[config.mk]
export PLATFORM = ihp-sg13g2
export DESIGN_NAME = usb_tx_line
export DESIGN_NICKNAME = d
export VERILOG_FILES = /design/src/rtl/usb_tx_line.sv
export SDC_FILE = /design/constraint.sdc
export NUM_CORES = 1
export LEC_CHECK = 0
export ABC_AREA = 1
export BUFFER_PORTS_ARGS = -buffer_cell sg13g2_buf_2
export CORE_AREA = 18 18 81 84
export DETAILED_ROUTE_END_ITERATION = 16
export DIE_AREA = 0 0 99 102
export HOLD_SLACK_MARGIN = 0.05
export SKIP_LAST_GASP = 1
export SLEW_MARGIN = 20
export SYNTH_ARGS = -nofsm -noshare
export SYNTH_HDL_FRONTEND = slang
export SYNTH_SLANG_ARGS = --single-unit
[constraint.sdc]
create_clock -name clk -period 1.1 [get_ports clk]
set_input_delay 0.055 -clock clk [delete_from_list [all_inputs] [get_ports clk]]
set_output_delay 0.055 -clock clk [all_outputs]
set_load 0.05 [all_outputs]
[src/rtl/usb_tx_line.sv]
// usb_tx_line: USB host transmit line stage.
// Inserts stuff bits after runs of ones, NRZI-encodes onto DP/DM, closes each
// packet with SE0/J EOP and throttles the upstream serializer via pause.
// Build option: define USB_TX_BITSTUFF_EN to enable bit stuffing (STUFF state,
// ones counter and the STUFF_RUN parameter). Default build sends runs of ones
// unmodified, for debug of upstream framing.
module usb_tx_line #(
  parameter int unsigned EOP_SE0_CYCLES = 2,
  parameter int unsigned EOP_J_CYCLES   = 1
`ifdef USB_TX_BITSTUFF_EN
  ,
  parameter int unsigned STUFF_RUN      = 6
`endif
) (
  input  logic clk,
  input  logic rst,
  input  logic bit_in,
  input  logic bit_valid,
  input  logic pkt_end,
  output logic pause,
  output logic busy,
  output logic dp,
  output logic dm,
  output logic line_oe
);

  localparam int unsigned EOP_MAX = (EOP_SE0_CYCLES > EOP_J_CYCLES) ? EOP_SE0_CYCLES
                                                                     : EOP_J_CYCLES;
  localparam int unsigned EOP_W   = (EOP_MAX > 0) ? $clog2(EOP_MAX + 1) : 1;

  localparam logic [2:0] ST_IDLE    = 3'd0;
  localparam logic [2:0] ST_DATA    = 3'd1;
`ifdef USB_TX_BITSTUFF_EN
  localparam logic [2:0] ST_STUFF   = 3'd2;
`endif
  localparam logic [2:0] ST_EOP_SE0 = 3'd3;
  localparam logic [2:0] ST_EOP_J   = 3'd4;

  logic [2:0]       state_q, state_d;
  logic             lvl_q, lvl_d;      // NRZI line level, 1 = J
  logic             dp_q, dp_d;
  logic             dm_q, dm_d;
  logic             oe_q, oe_d;
  logic             busy_q, busy_d;
  logic [EOP_W-1:0] eop_q, eop_d;
  logic             base_lvl;
  logic             enc_lvl;

`ifdef USB_TX_BITSTUFF_EN
  localparam int unsigned ONES_W = $clog2(STUFF_RUN + 1);

  logic [ONES_W-1:0] ones_q, ones_d;
  logic [ONES_W-1:0] ones_inc;
  logic              stend_q, stend_d; // stuff-triggering bit carried pkt_end

  assign ones_inc = bit_in ? (ones_q + ONES_W'(1)) : '0;
  assign pause    = (state_q == ST_STUFF) || (state_q == ST_EOP_SE0) ||
                    (state_q == ST_EOP_J);
`else
  assign pause    = (state_q == ST_EOP_SE0) || (state_q == ST_EOP_J);
`endif

  // Every packet encodes relative to J, whatever the level register holds.
  assign base_lvl = (state_q == ST_IDLE) ? 1'b1 : lvl_q;
  assign enc_lvl  = bit_in ? base_lvl : ~base_lvl;

  assign dp      = dp_q;
  assign dm      = dm_q;
  assign line_oe = oe_q;
  assign busy    = busy_q;

  // Next-state logic: bit acceptance, stuff insertion and EOP sequencing.
  always_comb begin
    state_d = state_q;
    lvl_d   = lvl_q;
    dp_d    = dp_q;
    dm_d    = dm_q;
    oe_d    = oe_q;
    busy_d  = busy_q;
    eop_d   = eop_q;
`ifdef USB_TX_BITSTUFF_EN
    ones_d  = ones_q;
    stend_d = stend_q;
`endif
    case (state_q)
      ST_IDLE, ST_DATA: begin
        if (state_q == ST_IDLE) begin
          lvl_d  = 1'b1;
          dp_d   = 1'b1;
          dm_d   = 1'b0;
          oe_d   = 1'b0;
          busy_d = 1'b0;
        end
        if (bit_valid) begin
          lvl_d   = enc_lvl;
          dp_d    = enc_lvl;
          dm_d    = ~enc_lvl;
          oe_d    = 1'b1;
          busy_d  = 1'b1;
          eop_d   = '0;
          state_d = pkt_end ? ST_EOP_SE0 : ST_DATA;
`ifdef USB_TX_BITSTUFF_EN
          // A completed run always detours through STUFF; pkt_end is
          // remembered so the EOP follows the stuff bit.
          ones_d = ones_inc;
          if (ones_inc == ONES_W'(STUFF_RUN)) begin
            state_d = ST_STUFF;
            stend_d = pkt_end;
          end
`endif
        end
      end
`ifdef USB_TX_BITSTUFF_EN
      ST_STUFF: begin
        lvl_d   = ~lvl_q;
        dp_d    = ~lvl_q;
        dm_d    = lvl_q;
        ones_d  = '0;
        stend_d = 1'b0;
        eop_d   = '0;
        state_d = stend_q ? ST_EOP_SE0 : ST_DATA;
      end
`endif
      ST_EOP_SE0: begin
        dp_d = 1'b0;
        dm_d = 1'b0;
        oe_d = 1'b1;
`ifdef USB_TX_BITSTUFF_EN
        ones_d = '0;
`endif
        if (eop_q == EOP_W'(EOP_SE0_CYCLES - 1)) begin
          eop_d   = '0;
          state_d = ST_EOP_J;
        end else begin
          eop_d = eop_q + EOP_W'(1);
        end
      end
      ST_EOP_J: begin
        lvl_d = 1'b1;
        dp_d  = 1'b1;
        dm_d  = 1'b0;
        oe_d  = 1'b1;
`ifdef USB_TX_BITSTUFF_EN
        ones_d = '0;
`endif
        if (eop_q == EOP_W'(EOP_J_CYCLES - 1)) begin
          eop_d   = '0;
          state_d = ST_IDLE;
        end else begin
          eop_d = eop_q + EOP_W'(1);
        end
      end
      default: begin
        state_d = ST_IDLE;
      end
    endcase
  end

  // State and registered line outputs with synchronous reset.
  always_ff @(posedge clk) begin
    if (rst) begin
      state_q <= ST_IDLE;
      lvl_q   <= 1'b1;
      dp_q    <= 1'b1;
      dm_q    <= 1'b0;
      oe_q    <= 1'b0;
      busy_q  <= 1'b0;
      eop_q   <= '0;
`ifdef USB_TX_BITSTUFF_EN
      ones_q  <= '0;
      stend_q <= 1'b0;
`endif
    end else begin
      state_q <= state_d;
      lvl_q   <= lvl_d;
      dp_q    <= dp_d;
      dm_q    <= dm_d;
      oe_q    <= oe_d;
      busy_q  <= busy_d;
      eop_q   <= eop_d;
`ifdef USB_TX_BITSTUFF_EN
      ones_q  <= ones_d;
      stend_q <= stend_d;
`endif
    end
  end

endmodule

==> results.txt <==
The routability congestion estimate from global placement came out at 0.436. TritonCTS built the clock tree. The synthesized instance count is 75. Summing over every cut layer, the via total after detailed routing is 470. Cells with a size suffix above 1 make up 26.0% of the layout.

Row generation in the floorplan step produced 17 rows. The total overflow left after global routing is 0. Summing all non-filler instances in the final layout gives an area of 1200 um^2. Grouping stages by cell kind, the critical path spends the most delay in simple AND/OR/NAND/NOR gates. STA classifies the critical path endpoint as an output pin. Setup violations remaining at the end of the flow were counted as 0. The max-cap check violation count came out at 0. The count of fill cells added during filler insertion is 285. The achievable frequency is 1120 MHz. The period utilization is 80.8%. The first-pass GRT wire length came out at 2790 um.

In the final layout, the multi-input gates occupy 443 um^2. In this run the critical register-to-register path is launched from state_q[2]. The initial core utilization is 25.5%. The distinct cell type count after synthesis is 15. The global routing usage summed across all routing layers is 2.57%.

The synthesized design spends more area on one cell type than any other, namely sg13g2_dfrbpq_1. The number of iterations in the first detailed-routing pass came out at 4. The net count reported at finish came out at 103. Summed over all nets, the switching power comes to 133 uW. Following the worst setup path forward leads to its endpoint at pause. At the pin with the least slew margin, the transition time is 0.161 ns.

The critical path is of the flop to output pin type. In this run the number of H-tree levels came out at 1. The largest incremental delay on the critical path came out at 0.23 ns. The setup slack after layout is 0.211 ns. The setup TNS came out at 0 ns. The number of buffers between clock root and the deepest sink came out at 2. The post-synthesis to final-layout area growth is 17.1%. The number of hold buffers added after CTS was 0. The post-CTS clock slew at the launch and capture registers of the worst setup and hold paths came out at 0.05 ns. The detail-routed via count per cell came out at 4.90.

Each instance of the synthesized netlist takes up on average 13.6 um^2. The floorplan step defined a core boundary enclosing 4010 um^2. Net switching is 18.6% of the power. The combinational group share of total power came out at 11.5%. The number of max-fanout violations in the final report is 0. The overall routed net length is 1570 um. The worst setup path is launched from a flop.

Counting buffers and inverters, the worst setup path is 3 cells deep. The area enclosed by the die boundary is 10100 um^2. The total clock buffers created by CTS came out at 3. The count of yosys warnings during synthesis is 1. The critical path starts at state_q[0]. For this design the static power due to leakage is 178 nW. VDD sags by at most 0.00495 V.

The internal power consumption is 582 uW. The count of buffering cells on the critical path with inverters included is 1. The cell depth of the worst flop-to-flop path came out at 9. From bottom edge to top edge, the die measures 102 um. The endpoint identified for the worst register-to-register timing path is dm.

The I/O pin count came out at 10. Dividing the detail-routed wire length by the instance count gives 16.4 um. Setup repair after global routing left no endpoint under its margin.

The run finished with clean final reports. The root buffer cell is sg13g2_buf_2. The HPWL after detailed placement came out at 1340 um. STA puts the critical path data required time at 1.04 ns. The part of the power in registers came out at 71.0%. The cell with the largest stage delay on the worst path is sg13g2_dfrbpq_1.

The smallest clock period supported by the final layout is computed as 0.889 ns. The number of antenna violations at the first check in global routing came out at 0. In this run the remaining antenna-violating nets after routing total 0.

The placed standard-cell area came out at 1170 um^2. The number of well taps came out at 0. The buffers inserted during post-CTS setup optimization came out at 0. The antenna diode count came out at 0. The share of the synthesized area in the top cell type is 48.0%. Clock latency on the worst-skew pair, taken at its later pin, is 0.16 ns.

The combined area of all synthesized cells is 1020 um^2. Between clock sinks in the finished design, the worst skew comes to 0.000136 ns. STA puts the critical path data arrival time at 0.83 ns. The worst-case setup slack after placement is 0.229 ns. The synthesized flop and latch total came out at 10. Walking the worst path, the cells encountered are nand3_1 > nand2_1 > buf_2. The total power per unit cell area came out at 598 nW/um^2.

The sequential element share of the synthesized area is 48.0%. The pin count of the biggest net entering global routing is 9. By area the synthesized netlist is led by sg13g2_dfrbpq_1, sg13g2_nand2_1, sg13g2_a21oi_1, sg13g2_inv_1, sg13g2_nor2_2. The die boundary width came out at 99 um. The detailed-route DRC error count came out at 0.

The min-delay analysis places its worst path in the category input port to flop. For this design, the sink count on the clock tree is 10. In this run the tool buffered the top-level ports with 9 buffer cells.

The number of pins exceeding their max-slew limit in the final report is 0. The number of gates resized after CTS is 0. The cell depth of the worst min-delay path is 2. In this run, the number of DRC markers left after iteration 0 of detailed routing was 45.

Summing all flip-flop and latch instances after layout gives 490 um^2. Of the total power, the clock network draws 17.5%. Measured against its own limit, the worst slew margin works out to 93.6%.

The via count of the first global-routing pass is 502. The final count of hold timing violations came to 0. The register-to-register setup slack is 0.22 ns. Along the worst path, the maximum fanout reaches 4.
==> worst min path at each step <==
stage                     start  slack [ns]  endpoint
after CTS                   rst        0.06   line_oe
after global routing        rst        0.06      busy
after detailed placement    rst        0.24      busy
final                       rst        0.07      busy
after floorplan             rst        0.11      busy
after global placement      rst        0.24      busy
==> cells in the final DEF, fill, tap and decap left out <==
master,n
sg13g2_nand3_1,4
sg13g2_nand2_2,3
sg13g2_dfrbpq_1,10
sg13g2_nand2_1,19
sg13g2_nand4_1,2
sg13g2_o21ai_1,2
sg13g2_nor2_2,5
sg13g2_and3_1,1
sg13g2_buf_2,12
sg13g2_inv_1,11
sg13g2_nor2b_2,2
sg13g2_nor3_1,2
sg13g2_nor2_1,3
sg13g2_a21oi_1,7
sg13g2_tiehi,10
sg13g2_inv_2,3
==> metal layers <==
| metal | routed length [um] | up-vias | global-route usage (%) |
|---|---|---|---|
| Metal5 | 0 | - | 0 |
| Metal4 | 39 | 0 | 0 |
| Metal3 | 604 | 8 | 3.64 |
| Metal2 | 925 | 189 | 6.96 |
| Metal1 | - | 273 | - |
==> cells in the mapped netlist <==
cell / instances
sg13g2_nor2_1: 3
sg13g2_inv_1: 11
sg13g2_nand3_1: 4
sg13g2_nand4_1: 2
sg13g2_o21ai_1: 2
sg13g2_nand2_1: 19
sg13g2_nor2_2: 5
sg13g2_nand2_2: 3
sg13g2_nor2b_2: 2
sg13g2_tiehi: 1
sg13g2_dfrbpq_1: 10
sg13g2_inv_2: 3
sg13g2_a21oi_1: 7
sg13g2_nor3_1: 2
sg13g2_and3_1: 1
==> metrics by stage <==
stage / power, mW / hold WS (ns) / instances / util, %
2_1_floorplan: 0.574 / 0.108 / 84 / -
3_3_place_gp: 0.598 / 0.238 / 93 / 29.1
3_5_place_dp: 0.599 / 0.240 / 93 / 29.1
4_1_cts: 0.725 / 0.0619 / 96 / 29.8
5_1_grt: 0.752 / 0.0627 / 96 / 29.8
6_report: 0.716 / 0.0674 / 96 / 29.8
==> sequential cells by signal (all words and copies together), names as in the netlist <==
register	count
state_q	3
eop_q	2
busy	1
dm	1
dp	1
line_oe	1
lvl_q	1
==> cells by family after synthesis <==
logic type / Yosys count / synth area share [%]
and+or+nand+nor: 41 / 35.3
AOI/OAI and AO/OA: 9 / 7.99
other: 1 / 0.710
DFF: 10 / 48.0
buffers and inverters: 14 / 7.99
==> power by group through the flow <==
stage                     logic [mW]  clock network, mW  registers [mW]
after floorplan               0.0441                  0           0.530
after global placement        0.0833                  0           0.515
after detailed placement      0.0836                  0           0.515
after CTS                     0.0838              0.134           0.507
after global routing          0.0939              0.151           0.508
final                         0.0826              0.125           0.508
==> cell type report <==
type,count,area share [%]
Clock buffer,3,2.28
Inverter,14,6.83
Sequential cell,10,41.0
Multi-Input combinational cell,50,37.0
Timing Repair Buffer,9,6.83
Tie cell,10,6.07
(Power assumes the default switching activity.)
